--- src/rtl/vga_timing_gen.sv ---
// vga_timing_gen: 640x480@60 Hz VGA raster timing generator.
//
// Ports:
//   clk_pxl_i      pixel clock (25.2 MHz); the only clock
//   reset_i        synchronous active-high reset
//   enable_i       advance the raster when high; hold all state when low
//   x_o, y_o       horizontal (0..H_TOTAL-1) / vertical (0..V_TOTAL-1) counters
//   hsync_o        horizontal sync, active-low
//   vsync_o        vertical sync, active-low
//   visible_o      high inside the visible region
//   line_start_o   strobe while the raster sits at x==0
//   frame_start_o  strobe while the raster sits at x==0, y==0
//
// Build option: define VGA_TIMING_LEAD_EN to delay the status outputs by two
// enabled cycles behind x_o/y_o, which covers the framebuffer read latency.
module vga_timing_gen #(
  parameter int H_VISIBLE = 640,
  parameter int H_FRONT   = 16,
  parameter int H_SYNC    = 96,
  parameter int H_BACK    = 48,
  parameter int V_VISIBLE = 480,
  parameter int V_FRONT   = 10,
  parameter int V_SYNC    = 2,
  parameter int V_BACK    = 33
) (
  input  logic       clk_pxl_i,
  input  logic       reset_i,
  input  logic       enable_i,
  output logic [9:0] x_o,
  output logic [9:0] y_o,
  output logic       hsync_o,
  output logic       vsync_o,
  output logic       visible_o,
  output logic       line_start_o,
  output logic       frame_start_o
);

  localparam logic [9:0] H_LAST = 10'(H_VISIBLE + H_FRONT + H_SYNC + H_BACK - 1);
  localparam logic [9:0] V_LAST = 10'(V_VISIBLE + V_FRONT + V_SYNC + V_BACK - 1);
  localparam logic [9:0] H_VIS  = 10'(H_VISIBLE);
  localparam logic [9:0] V_VIS  = 10'(V_VISIBLE);
  localparam logic [9:0] HS_BEG = 10'(H_VISIBLE + H_FRONT);
  localparam logic [9:0] HS_END = 10'(H_VISIBLE + H_FRONT + H_SYNC);
  localparam logic [9:0] VS_BEG = 10'(V_VISIBLE + V_FRONT);
  localparam logic [9:0] VS_END = 10'(V_VISIBLE + V_FRONT + V_SYNC);

`ifdef VGA_TIMING_LEAD_EN
  localparam int STAGES = 2;
`else
  localparam int STAGES = 0;
`endif

  // Status vector layout: {hsync_n, vsync_n, visible, line_start, frame_start}
  localparam logic [4:0] STAT_RST = 5'b11000;

  logic [9:0] x_q, x_d, y_q, y_d;
  logic [4:0] stat_d;
  logic [STAGES:0][4:0] stat_pipe_q;

  // Next raster position; holds when disabled.
  always_comb begin
    x_d = x_q;
    y_d = y_q;
    if (enable_i) begin
      if (x_q == H_LAST) begin
        x_d = '0;
        y_d = (y_q == V_LAST) ? '0 : y_q + 10'd1;
      end else begin
        x_d = x_q + 10'd1;
      end
    end
  end

  // Status is decoded from the next position so that, once registered, it
  // lines up with x_q/y_q in the same cycle.
  always_comb begin
    stat_d    = STAT_RST;
    stat_d[4] = !((x_d >= HS_BEG) && (x_d < HS_END));
    stat_d[3] = !((y_d >= VS_BEG) && (y_d < VS_END));
    stat_d[2] = (x_d < H_VIS) && (y_d < V_VIS);
    stat_d[1] = (x_d == '0);
    stat_d[0] = (x_d == '0) && (y_d == '0);
  end

  always_ff @(posedge clk_pxl_i) begin
    if (reset_i) begin
      x_q <= '0;
      y_q <= '0;
    end else begin
      x_q <= x_d;
      y_q <= y_d;
    end
  end

  // Stage 0 is the aligned decode; later stages only advance with the raster,
  // so a stalled raster freezes the whole pipeline (strobes included).
  always_ff @(posedge clk_pxl_i) begin
    if (reset_i) begin
      stat_pipe_q <= {(STAGES+1){STAT_RST}};
    end else if (enable_i) begin
      stat_pipe_q[0] <= stat_d;
      for (int i = 1; i <= STAGES; i++) stat_pipe_q[i] <= stat_pipe_q[i-1];
    end
  end

  assign x_o           = x_q;
  assign y_o           = y_q;
  assign hsync_o       = stat_pipe_q[STAGES][4];
  assign vsync_o       = stat_pipe_q[STAGES][3];
  assign visible_o     = stat_pipe_q[STAGES][2];
  assign line_start_o  = stat_pipe_q[STAGES][1];
  assign frame_start_o = stat_pipe_q[STAGES][0];

endmodule

--- config.mk ---
export PLATFORM = asap7
export DESIGN_NAME = vga_timing_gen
export DESIGN_NICKNAME = d
export VERILOG_FILES = /design/src/rtl/vga_timing_gen.sv
export SDC_FILE = /design/constraint.sdc
export NUM_CORES = 1
export LEC_CHECK = 0
export BUFFER_PORTS_ARGS = -buffer_cell BUFx2_ASAP7_75t_R
export CAP_MARGIN = 10
export CORE_ASPECT_RATIO = 2
export CORE_MARGIN = 2
export CORE_UTILIZATION = 55
export CORNER = BC
export DETAILED_ROUTE_END_ITERATION = 6
export GPL_TIMING_DRIVEN = 0
export PLACE_DENSITY = 0.76
export REMOVE_ABC_BUFFERS = 1
export SETUP_SLACK_MARGIN = 30.0
export SYNTH_ARGS = -nofsm -noshare
export SYNTH_HDL_FRONTEND = slang
export SYNTH_SLANG_ARGS = --single-unit
--- constraint.sdc ---
# times in ps, capacitances in fF
create_clock -name clk_pxl_i -period 440 [get_ports clk_pxl_i]
set_input_delay 66 -clock clk_pxl_i [delete_from_list [all_inputs] [get_ports clk_pxl_i]]
set_output_delay 66 -clock clk_pxl_i [all_outputs]
set_load 2 [all_outputs]
# After elaboration in Yosys (flattened, before gate mapping)
# Index checks and enable logic that the tools add are counted.
dict set report classes {
  n_lt_le_gt_ge 6
  eq_ne 2
  reduce_logical 8
  mux 5
  n_addsub 2
}
# op count
set op_table {}
lappend op_table {{$mux W10} 5}
lappend op_table {{$add A10 B1 Y10 const B} 2}
lappend op_table {{$eq A10 B10 Y1 const B} 2}
lappend op_table {{$logic_not A10 Y1} 2}
lappend op_table {{$lt A10 B10 Y1 const B} 2}
lappend op_table {{$lt A10 B9 Y1 const B} 2}
lappend op_table {{$ge A10 B10 Y1 const B} 1}
lappend op_table {{$ge A10 B9 Y1 const B} 1}
lappend op_table {{$logic_and A1 B1 Y1} 4}
lappend op_table {{$logic_not A1 Y1} 2}
dict set report word_totals {
  inputBits 3
  register_bits 25
  output_inout_bits 25
}

# Depth between registers and ports, before layout
# Gate-level depths: netlist (run 1).
dict set report depth {
  depth_word 7
  depth_mapped 8
  depth_no_buf 6
}

# Worst setup path before layout (run 1)
# Ideal clock, no wire load.
dict set report synth_path {
  path_kind {input to register}
  startpoint {input port enable_i}
  endpoint {register stat_pipe_q[0] (netlist bit)}
  path_stages 8
  n_path_buf 2
  t_arrival_ps 232.8
  setup_ps 15.1
  setup_slack_ps 192.1
  path_cell_list {BUFx6f -> INVx3 -> OR4x1 -> BUFx3 -> OR4x1 -> XNOR2x2 -> AND3x1 -> AO31x2}
}
dict set report synth_via {
  elab_chain_cells 3
  word_cells_on_any_way 5
  classes_between {2 x mux; 3 x reduce/logical}
}
# item line
set synth_lines {}
lappend synth_lines {{from (decl)} 28} ;# input logic enable_i,
lappend synth_lines {{$mux W10} 64} ;# if (enable_i) begin
lappend synth_lines {{$logic_not A10 Y1} 82} ;# stat_d[0] = (x_d == '0) && (y_d == '0);
lappend synth_lines {{$logic_and A1 B1 Y1} 82}
lappend synth_lines {{to (signal assigned)} 99} ;# stat_pipe_q <= {(STAGES+1){STAT_RST}};
lappend synth_lines {{to (decl)} 58} ;# logic [STAGES:0][4:0] stat_pipe_q;
# Parallel ways exist; a longest one is shown, timed or not.
# A chain may end at the register's enable or synchronous reset.

# Worst setup path after layout (run 1)
dict set report layout_path {
  startpoint {register x_q[2] (netlist: x_o[2])}
  endpoint {register stat_pipe_q[0] (netlist bit)}
}
dict set report layout_via {
  elab_chain_cells 5
  word_cells_on_any_way 9
  classes_between {1 x add/sub; 1 x eq/ne; 4 x mux; 3 x reduce/logical}
}
# item line
set layout_lines {}
lappend layout_lines {{from (decl)} 56} ;# logic [9:0] x_q, x_d, y_q, y_d;
lappend layout_lines {{from (signal assigned)} 87} ;# x_q <= '0;
lappend layout_lines {{from (signal assigned)} 90} ;# x_q <= x_d;
lappend layout_lines {{$add A10 B1 Y10 / $eq A10 B10 Y1 (equally long branches)} {69, 65}}
lappend layout_lines {{$mux W10} 65} ;# if (x_q == H_LAST) begin
lappend layout_lines {{$mux W10} 64}
lappend layout_lines {{$logic_not A10 Y1} 82}
lappend layout_lines {{$logic_and A1 B1 Y1 *} 82}
# Every way passes the cells marked *; elsewhere a longest branch is shown, timed or not.

==> results of run 1 <==
==> layout by cell type (no fill, tap or decap) <==
cell / count
AO31x2_ASAP7_75t_R: 3
NAND2x1_ASAP7_75t_R: 6
OR4x1_ASAP7_75t_R: 5
INVx2_ASAP7_75t_R: 2
NAND3x1_ASAP7_75t_R: 1
AND5x1_ASAP7_75t_R: 5
AND2x2_ASAP7_75t_R: 10
OAI21x1_ASAP7_75t_R: 2
NOR3x1_ASAP7_75t_R: 1
OR2x2_ASAP7_75t_R: 4
AOI22x1_ASAP7_75t_R: 1
AND5x2_ASAP7_75t_R: 2
INVx1_ASAP7_75t_R: 28
OA211x2_ASAP7_75t_R: 2
OAI22x1_ASAP7_75t_R: 1
DFFHQNx1_ASAP7_75t_R: 25
INVx3_ASAP7_75t_R: 1
OA31x2_ASAP7_75t_R: 3
AO221x1_ASAP7_75t_R: 1
OA222x2_ASAP7_75t_R: 1
OR3x1_ASAP7_75t_R: 11
AOI211x1_ASAP7_75t_R: 1
AND3x1_ASAP7_75t_R: 12
XNOR2x1_ASAP7_75t_R: 1
AOI21x1_ASAP7_75t_R: 2
AO21x1_ASAP7_75t_R: 7
XNOR2x2_ASAP7_75t_R: 6
OR5x1_ASAP7_75t_R: 4
OA21x2_ASAP7_75t_R: 5
AND4x1_ASAP7_75t_R: 4
BUFx2_ASAP7_75t_R: 31
OR3x2_ASAP7_75t_R: 1
NOR2x1_ASAP7_75t_R: 12
==> where the power goes <==
group / switching, µW / total, µW / leakage [µW] / internal (µW)
Clock: 26.5 / 38.7 / 0.000174 / 12.3
Combinational: 6.50 / 11.0 / 0.0112 / 4.50
Sequential: 1.34 / 88.1 / 0.00403 / 86.7
Total: 34.3 / 138 / 0.0154 / 103
==> stage by stage <==
step | util | cell area (µm²) | cells
2_1_floorplan | - | 21.59 | 170
3_3_place_gp | 0.6382 | 25.49 | 263
3_5_place_dp | 0.6382 | 25.49 | 263
4_1_cts | 0.6455 | 25.78 | 267
5_1_grt | 0.6455 | 25.78 | 267
6_report | 0.6455 | 25.78 | 267
==> registers in the layout (all words and copies together), names as in the netlist <==
name	flops
x_o	10
y_o	10
stat_pipe_q	5
==> path summary, 6_finish.rpt <==
check                                     end                         from  depth (start not counted)  slack, ps
hold reg to reg   stat_pipe_q[4]$_SDFFE_PP1P_  stat_pipe_q[4]$_SDFFE_PP1P_                          2         47
setup / recovery  stat_pipe_q[0]$_SDFFE_PP0P_            x_o[2]$_SDFF_PP0_                          6        180
hold / removal    stat_pipe_q[4]$_SDFFE_PP1P_  stat_pipe_q[4]$_SDFFE_PP1P_                          2         47
setup reg to reg  stat_pipe_q[0]$_SDFFE_PP0P_            x_o[2]$_SDFF_PP0_                          6        180
==> final cells by class <==
type	count	area, µm²
fillers	239	14.16
flip-flops and latches	25	7.290
clock buffers	4	0.2916
well taps	66	1.925
repair buffers	27	1.968
multi-input cells	114	12.89
inverters	31	1.414
==> metal layers <==
layer,vias to the layer above,GRT usage,share of wire
M7,-,0,0
M6,0,0,0
M5,0,0.01650,0.022
M4,13,0.01757,0.093
M3,118,0.1259,0.55
M2,919,0.09732,0.33
M1,661,-,-
==> critical path, cell delays in order (launching register included) <==
cell	delay, ps
DFFHQNx1_ASAP7_75t_R	48
OR2x2_ASAP7_75t_R	22
OR4x1_ASAP7_75t_R	63
OR3x2_ASAP7_75t_R	50
XNOR2x1_ASAP7_75t_R	14
AND5x1_ASAP7_75t_R	33
AO31x2_ASAP7_75t_R	16
==> kinds of logic after synthesis <==
group,after synthesis,share of synthesized area
AO/OA/AOI/OAI,29,0.1749
XOR/XNOR,7,0.05016
buffers and inverters,41,0.1100
flip-flops,25,0.3215
AND/OR/NAND/NOR,78,0.3434
==> results.yml, run 1 <==
outcome:
  outcome: "completed"
logic_synthesis:
  seq_total_area_yosys: 0.3215
  synth.yosys.warnings: 1
  synth_top_area_frac: 0.3215
  yosys_register_bits: 25
  post_synth_instance_area_um2: 22.67
  distinct_cells_synth: 35
  asyncSetResetFlopFracSynth: 0
  synth_flop_cell: "DFFHQNx1_ASAP7_75t_R"
  synth_top_cells_by_count: "INVx1_ASAP7_75t_R, DFFHQNx1_ASAP7_75t_R, AND3x1_ASAP7_75t_R, NOR2x1_ASAP7_75t_R, OR3x1_ASAP7_75t_R"
  synth.area.top_cells: "DFFHQNx1_ASAP7_75t_R, INVx1_ASAP7_75t_R, AND3x1_ASAP7_75t_R, NOR2x1_ASAP7_75t_R, OR3x1_ASAP7_75t_R"
  netlist.top_cell.by_area: "DFFHQNx1_ASAP7_75t_R"
  syn_inst: 180
  yosys.cell_count.top_type: "INVx1_ASAP7_75t_R"
  synthesis.area_per_instance_um2: 0.1260
global_routing:
  grt_overflow_total: 0
  grt_start_max_net_pins: 17
  grt_pass1_wl_um: 772
  first_global_vias: 1641
  grt_use_total: 0.05403
clock_tree:
  numCtsBuffers: 3
  post_cts_hold_fix_bufs: 0
  cts.root.buffer_cell: "BUFx2_ASAP7_75t_R"
  cts_max_level: 1
  clock_tree_buffer_depth: 2
  cts.sinks: 25
  cts.reportedPaths.clkPinSlew_ps: 32
  cts_tree: "done"
  post_cts_resized: 0
  clock_latency_ps: 37
  cts_setup_buffers: 0
detailed_routing:
  m4_wl_um: 46
  route.layer.m2.wl_um: 161
  drt-initial-drc-count: 39
  detail_route.first_pass.iterations: 3
  ant_nets: 0
  postRouteWirelength_um: 492
  num_vias: 1711
  m3RoutedLength_um: 273
  route.detailed.drc: 0
  post_drt_wl_per_cell_um: 1.843
  drt-vias-per-instance: 6.408
timing:
  setup_tns_ps: 0
  setup_slack_ps: 180.3
  timing.final.max_slew_violations: 0
  worst-slew-pin-transition_ps: 103.5
  grt_setup_unrepaired: "false"
  hold_viol: 0
  timing.clock.skew_ps: 3.244
  hold-worst-slack_ps: 47.03
  final_min_period_over_clock_period: 0.5903
  count_of_final_setup_violators: 0
  timing.max_slew.rel_slack: 0.6764
  minimum_period_implied_by_the_final_worst_setup_slack_ps: 259.7
  fmax_mhz: 3850
placed_design:
  buffer_ports.inserted: 27
  preCtsSetupSlack_ps: 144.2
  gp_congestion: 0.5612
  post-dp-hpwl_um: 386.4
die:
  boundaryPins: 28
  die_w_um: 8.539
  core.rowCount: 33
  die_area_um2: 111.7
  initial_utilization: 0.5677
  dieHeight_um: 13.08
  core_region_area_um2: 39.93
pwr:
  power-per-cell-area_nw_per_um2: 5348
  design_power_total_uw: 137.8
  total_leakage_power_uw: 0.01535
  max-vdd-ir-drop_v: 0.002515
min_path:
  hold_class: "register to register"
cells_and_area:
  syn_to_final_growth_pct: 13.70
  final_nets: 205
  final_layout_size_suffix_gt1_frac: 0.3532
  antenna_cells_inserted: 0
worst_setup_path:
  critical_path_peak_fanout: 16
  setup.worst_path.end_class: "register"
  worst-endpoint-required_ps: 470
  crit_path_arrival_time_ps: 289
  critical_path.startpoint_type: "register"
  worst-setup-path-type: "register to register"
flow_run:
  maxCapViolCount: 0
No activity file was read; power rests on OpenSTA's default activity.
==> run 2: changes to the inputs <==
- clock period: 440 -> 270 ps (I/O delays scaled with it)
==> run 2 against run 1 <==
Net effect: worst setup slack lost 150 ps; register-to-register slack lost 150 ps; maximum frequency grew 8.5%; worst hold slack lost 24 ps; core utilization grew 0.84 points; sequential share of layout area shrank 0.20 points; via count shrank 0.70%; flip-flop and latch count is the same; global-route usage is essentially flat; highest routed layer unchanged.
==> results.yml, run 2 (same netlist as run 1, synthesis figures left out) <==
outcome:
  outcome: "completed"
cells_and_area:
  post-route-cell-area_um2: 26.11
  regArea_um2: 7.334
  fillCellCount: 235
  final_nets: 206
  most_used_cells_in_the_layout_excluding_fill_and_tap_cells: "BUFx2_ASAP7_75t_R, INVx1_ASAP7_75t_R, DFFHQNx1_ASAP7_75t_R, NOR2x1_ASAP7_75t_R, AND3x1_ASAP7_75t_R"
  antenna_cells_inserted: 0
  final_layout_size_suffix_gt1_frac: 0.3861
  area_of_the_multi_input_gates_um2: 13.09
  mostFrequentLayoutCell: "BUFx2_ASAP7_75t_R"
  syn_to_final_growth_pct: 15.18
placed_design:
  gp_congestion: 0.5612
  preCtsSetupSlack_ps: -0.3254
  buffer_ports.inserted: 27
  post-dp-hpwl_um: 386.4
  placed_cell_area_um2: 25.49
detailed_routing:
  m4_wl_um: 47
  post_drt_wl_per_cell_um: 1.836
  ant_nets: 0
  m3RoutedLength_um: 273
  route.layer.m2.wl_um: 157
  detail_route.first_pass.iterations: 4
  num_vias: 1699
  drt-vias-per-instance: 6.340
  route.detailed.drc: 0
  postRouteWirelength_um: 492
  drt-initial-drc-count: 38
flow_run:
  maxCapViolCount: 0
clock_tree:
  clock_tree_buffer_depth: 2
  cts.sinks: 25
  clock_latency_ps: 38
  cts_tree: "done"
  cts.root.buffer_cell: "BUFx2_ASAP7_75t_R"
  cts_max_level: 1
  cts.reportedPaths.clkPinSlew_ps: 32
  numCtsBuffers: 3
pwr:
  total_leakage_power_uw: 0.01579
  max-vdd-ir-drop_v: 0.004137
  power-per-cell-area_nw_per_um2: 8638
timing:
  count_of_final_setup_violators: 0
  grt_setup_unrepaired: "true"
  final_min_period_over_clock_period: 0.8864
  hold_viol: 0
  worst-slew-pin-transition_ps: 86.59
  setup_slack_ps: 30.67
  fmax_mhz: 4178
  timing.max_slew.rel_slack: 0.7294
  timing.final.max_slew_violations: 0
  setup_tns_ps: 0
  timing.clock.skew_ps: 3.499
  minimum_period_implied_by_the_final_worst_setup_slack_ps: 239.3
global_routing:
  grt_use_total: 0.05441
  grt_busiest_layer: "M3"
  global_route.usage.m4: 0.01757
  groute.layer.m2.usage: 0.09766
  grt_overflow_total: 0
  gr-usage-m3: 0.1270
  grt_pass1_wl_um: 778
  first_global_vias: 1647
  grt_start_max_net_pins: 17
die:
  dieHeight_um: 13.08
  die_w_um: 8.539
  die_area_um2: 111.7
  core.rowCount: 33
  boundaryPins: 28
  initial_utilization: 0.5677
  core_region_area_um2: 39.93
worst_setup_path:
  max_stage_delay_ps: 49
  worst-endpoint-required_ps: 300
  setup.worst_path.end_class: "register"
  cp_top_family: "simple AND/OR/NAND/NOR gates"
  cell_by_cell_listing_of_the_critical_path: "OR2x2, OR4x2, OR3x2, XNOR2x1, AND5x1, AO31x2"
  critical_path.startpoint_type: "register"
  crit_path_arrival_time_ps: 269
  critical_path_peak_fanout: 16
  critical-path-slowest-cell: "OR4x2_ASAP7_75t_R"
  crit_buf_inv: 0
  worst-setup-path-type: "register to register"
min_path:
  hold_class: "primary input to register"
## run 2: changes by cell type in the layout (fill, tap and decap cells not counted), sizes merged
cell	before	now
BUF	31	32
## run 2: metrics by stage
stage               hold slack, ps  std cells    util  power, µW
floorplan                    35.23        170       -      160.4
global route                 22.00        268  0.6539      230.4
detailed placement           46.17        263  0.6382      167.0
global placement             45.32        263  0.6382      166.7
finish                       23.51        268  0.6539      225.6
CTS                          22.51        267  0.6466      224.7
## run 2: layout make-up
type	count	area share
well taps	66	0.07370
repair buffers	28	0.07873
inverters	31	0.05416
multi-input cells	114	0.5014
clock buffers	4	0.01117
flip-flops and latches	25	0.2808
## run 2: worst paths after layout
| check | startpoint | end | slack (ps) | cells past startpoint |
|---|---|---|---|---|
| worst max-delay path | x_o[2]$_SDFF_PP0_ | stat_pipe_q[0]$_SDFFE_PP0P_ | 31 | 6 |
| worst min-delay path | reset_i | x_o[8]$_SDFF_PP0_ | 24 | 2 |
| worst max register to register | x_o[2]$_SDFF_PP0_ | stat_pipe_q[0]$_SDFFE_PP0P_ | 31 | 6 |
| worst min register to register | stat_pipe_q[4]$_SDFFE_PP1P_ | stat_pipe_q[4]$_SDFFE_PP1P_ | 47 | 2 |
## run 2: worst register-to-register path: stages, from the launching register on
cell and delay (ps):
DFFHQNx1_ASAP7_75t_R 48, OR2x2_ASAP7_75t_R 22, OR4x2_ASAP7_75t_R 49, OR3x2_ASAP7_75t_R 48
XNOR2x1_ASAP7_75t_R 14, AND5x1_ASAP7_75t_R 33, AO31x2_ASAP7_75t_R 17
## run 2: timing repair
item / CTS / global route
hold buffers: 0 / 0
setup endpoints to repair: 3 / 3
pin swaps: 0 / 1
gates resized for setup: 3 / 3
setup buffers: 0 / 1
## run 2: metal layers
layer  share of wire  vias to the layer above
M1                 -                      663
M2              0.32                      900
M3              0.55                      120
M4             0.096                       16
M5             0.028                        0
M6                 0                        0
M7                 0                        -
## run 2: where the power goes
group / internal [µW] / leakage, µW / switching (µW) / total, µW
Sequential: 141 / 0.00416 / 2.21 / 144
Clock: 20.0 / 0.000174 / 43.8 / 63.7
Combinational: 7.33 / 0.0114 / 10.9 / 18.2
==> run 3: changes to the inputs <==
- CORE_UTILIZATION: 55 -> 51
- PLACE_DENSITY: 0.76 -> 0.74
- clock period: 270 -> 210 ps (I/O delays scaled with it)
==> run 3 against run 2 <==
Net effect: the run now ends with negative setup slack unresolved; critical path depth rose by 1; first-iteration DRC count rose by 39%; core utilization rose by 3.1 points; non-clock buffer count rose by 28; global-route usage rose by 0.20 points; sequential share of layout area fell by 2.7 points; combinational power rose by 30%; register-to-register slack got worse by 39 ps; largest power group unchanged.
==> results.yml, run 3 (same netlist as run 1, synthesis figures left out) <==
outcome:
  outcome: "finished with violations"
  failed_checks: "negative setup slack"
pwr:
  design_power_total_uw: 290.8
  total_leakage_power_uw: 0.02097
  max-vdd-ir-drop_v: 0.003846
  power-per-cell-area_nw_per_um2: 9963
clock_tree:
  clock_latency_ps: 38
  cts.reportedPaths.clkPinSlew_ps: 32
  clock_tree_buffer_depth: 2
  cts_tree: "done"
  cts_max_level: 1
  cts.root.buffer_cell: "BUFx2_ASAP7_75t_R"
  cts.sinks: 25
  numCtsBuffers: 3
  post_cts_hold_fix_bufs: 0
detailed_routing:
  drt-initial-drc-count: 53
  num_vias: 1830
  route.detailed.drc: 0
  m4_wl_um: 44
  detail_route.first_pass.iterations: 3
  m3RoutedLength_um: 321
  ant_nets: 0
  route.layer.m2.wl_um: 169
  post_drt_wl_per_cell_um: 1.860
  postRouteWirelength_um: 556
  drt-vias-per-instance: 6.120
die:
  dieHeight_um: 13.43
  boundaryPins: 28
  die_w_um: 8.714
  die_area_um2: 117.0
  initial_utilization: 0.5318
  core.rowCount: 34
  core_region_area_um2: 42.63
worst_setup_path:
  r2r_cells: 7
  critical_path_peak_fanout: 8
  cp_top_family: "simple AND/OR/NAND/NOR gates"
  cell_by_cell_listing_of_the_critical_path: "NAND2x1, OR5x2, BUFx3, OA31x2, OR3x1, AND5x1, OAI21x1"
  worst-endpoint-required_ps: 236
  crit_buf_inv: 1
  regToRegSetupSlack_ps: -9
  max_stage_delay_ps: 54
  setup.worst_path.end_class: "register"
  critical-path-slowest-cell: "DFFHQNx2_ASAP7_75t_R"
  worst_r2r_startpoint: "x_o[5]$_SDFF_PP0_"
  critical_path.startpoint_type: "register"
  crit_path_arrival_time_ps: 245
  worst-setup-path-type: "register to register"
  rr_endpoint: "stat_pipe_q[3]$_SDFFE_PP1P_"
timing:
  worst-slew-pin-transition_ps: 88.24
  fmax_mhz: 4570
  hold_viol: 0
  timing.final.max_slew_violations: 0
  minimum_period_implied_by_the_final_worst_setup_slack_ps: 218.8
  final_min_period_over_clock_period: 1.042
  count_of_final_setup_violators: 4
  grt_setup_unrepaired: "true"
  setup_slack_ps: -8.815
  timing.clock.skew_ps: 3.546
  timing.max_slew.rel_slack: 0.7243
placed_design:
  preCtsSetupSlack_ps: -49.99
  gp_congestion: 0.5363
  buffer_ports.inserted: 27
  post-dp-hpwl_um: 387.4
  dpl.cell_count: 265
global_routing:
  grt_pass1_wl_um: 865
  grt_overflow_total: 0
  grt_start_max_net_pins: 17
  grt_use_total: 0.05645
  first_global_vias: 1792
min_path:
  min_from: "reset_i"
  hold_class: "primary input to register"
  min_delay_worst_endpoint: "x_o[8]$_SDFF_PP0_"
  worst_hold_path_cell_count: 2
cells_and_area:
  most_used_cells_in_the_layout_excluding_fill_and_tap_cells: "BUFx2_ASAP7_75t_R, INVx1_ASAP7_75t_R, BUFx3_ASAP7_75t_R, DFFHQNx1_ASAP7_75t_R"
  fin_util: 0.6847
  post_route_non_filler_standard_cell_count: 299
  antenna_cells_inserted: 0
  syn_to_final_growth_pct: 28.75
  mostFrequentLayoutCell: "BUFx2_ASAP7_75t_R"
  final_layout_size_suffix_gt1_frac: 0.4978
  final_nets: 235
flow_run:
  maxCapViolCount: 0
==> run 3: changes by cell type in the layout (fill, tap and decap cells not counted), moves of 3 or more <==
cell | before | now
DFFHQNx2_ASAP7_75t_R | 3 | 9
BUFx6f_ASAP7_75t_R | 0 | 3
DFFHQNx1_ASAP7_75t_R | 22 | 16
BUFx3_ASAP7_75t_R | 1 | 26
==> run 3: worst register-to-register path: stages (launching register included) <==
cell                  delay (ps)
DFFHQNx2_ASAP7_75t_R          54
NAND2x1_ASAP7_75t_R            9
OR5x2_ASAP7_75t_R             51
BUFx3_ASAP7_75t_R             22
OA31x2_ASAP7_75t_R            17
OR3x1_ASAP7_75t_R             26
AND5x1_ASAP7_75t_R            20
OAI21x1_ASAP7_75t_R            9
==> run 3: metal layers <==
| layer | track usage | part of all wire |
|---|---|---|
| M2 | 0.09376 | 0.30 |
| M3 | 0.1435 | 0.58 |
| M4 | 0.01274 | 0.079 |
| M5 | 0.01675 | 0.036 |
| M6 | 0 | 0 |
| M7 | 0 | 0 |
==> run 3: what timing repair did <==
item                                    in CTS  in global routing
pin swaps                                   15                  1
hold endpoints to repair                     0                  0
resized for setup                           15                  2
cloned                                       1                  0
endpoints found under the setup margin      19                 12
setup buffers                               24                  5
==> run 3: worst max path at each step <==
stage | startpoint | to | slack (ps) | cells past startpoint
after floorplan | x_o[2]$_SDFF_PP0_ | stat_pipe_q[0]$_SDFFE_PP0P_ | -27 | 6
after global placement | enable_i | stat_pipe_q[0]$_SDFFE_PP0P_ | -49 | 7
after detailed placement | enable_i | stat_pipe_q[0]$_SDFFE_PP0P_ | -50 | 7
after CTS | x_o[6]$_SDFF_PP0_ | stat_pipe_q[0]$_SDFFE_PP0P_ | -8 | 6
after global routing | x_o[5]$_SDFF_PP0_ | stat_pipe_q[3]$_SDFFE_PP1P_ | -13 | 7
final | x_o[5]$_SDFF_PP0_ | stat_pipe_q[3]$_SDFFE_PP1P_ | -9 | 7
==> run 3: cell type report <==
class	instances	area (µm²)
inverters	31	1.429
multi-input cells	115	13.38
flip-flops and latches	25	7.421
well taps	68	1.983
fillers	245	13.44
repair buffers	56	4.680
clock buffers	4	0.2916
==> run 3: where the power goes <==
part	switching (µW)	internal, µW
combinational	13.9	9.69
sequential	3.26	182
clock	56.2	25.7
==> run 3: through the flow <==
stage               TNS, ps  hold WS (ps)  area [µm²]
floorplan            -64.71         26.23       21.59
global placement     -182.9         45.34       25.54
detailed placement   -190.8         46.13       25.54
CTS                  -21.47         13.30       28.50
global route         -41.08         13.12       29.19
finish               -25.54         12.49       29.19
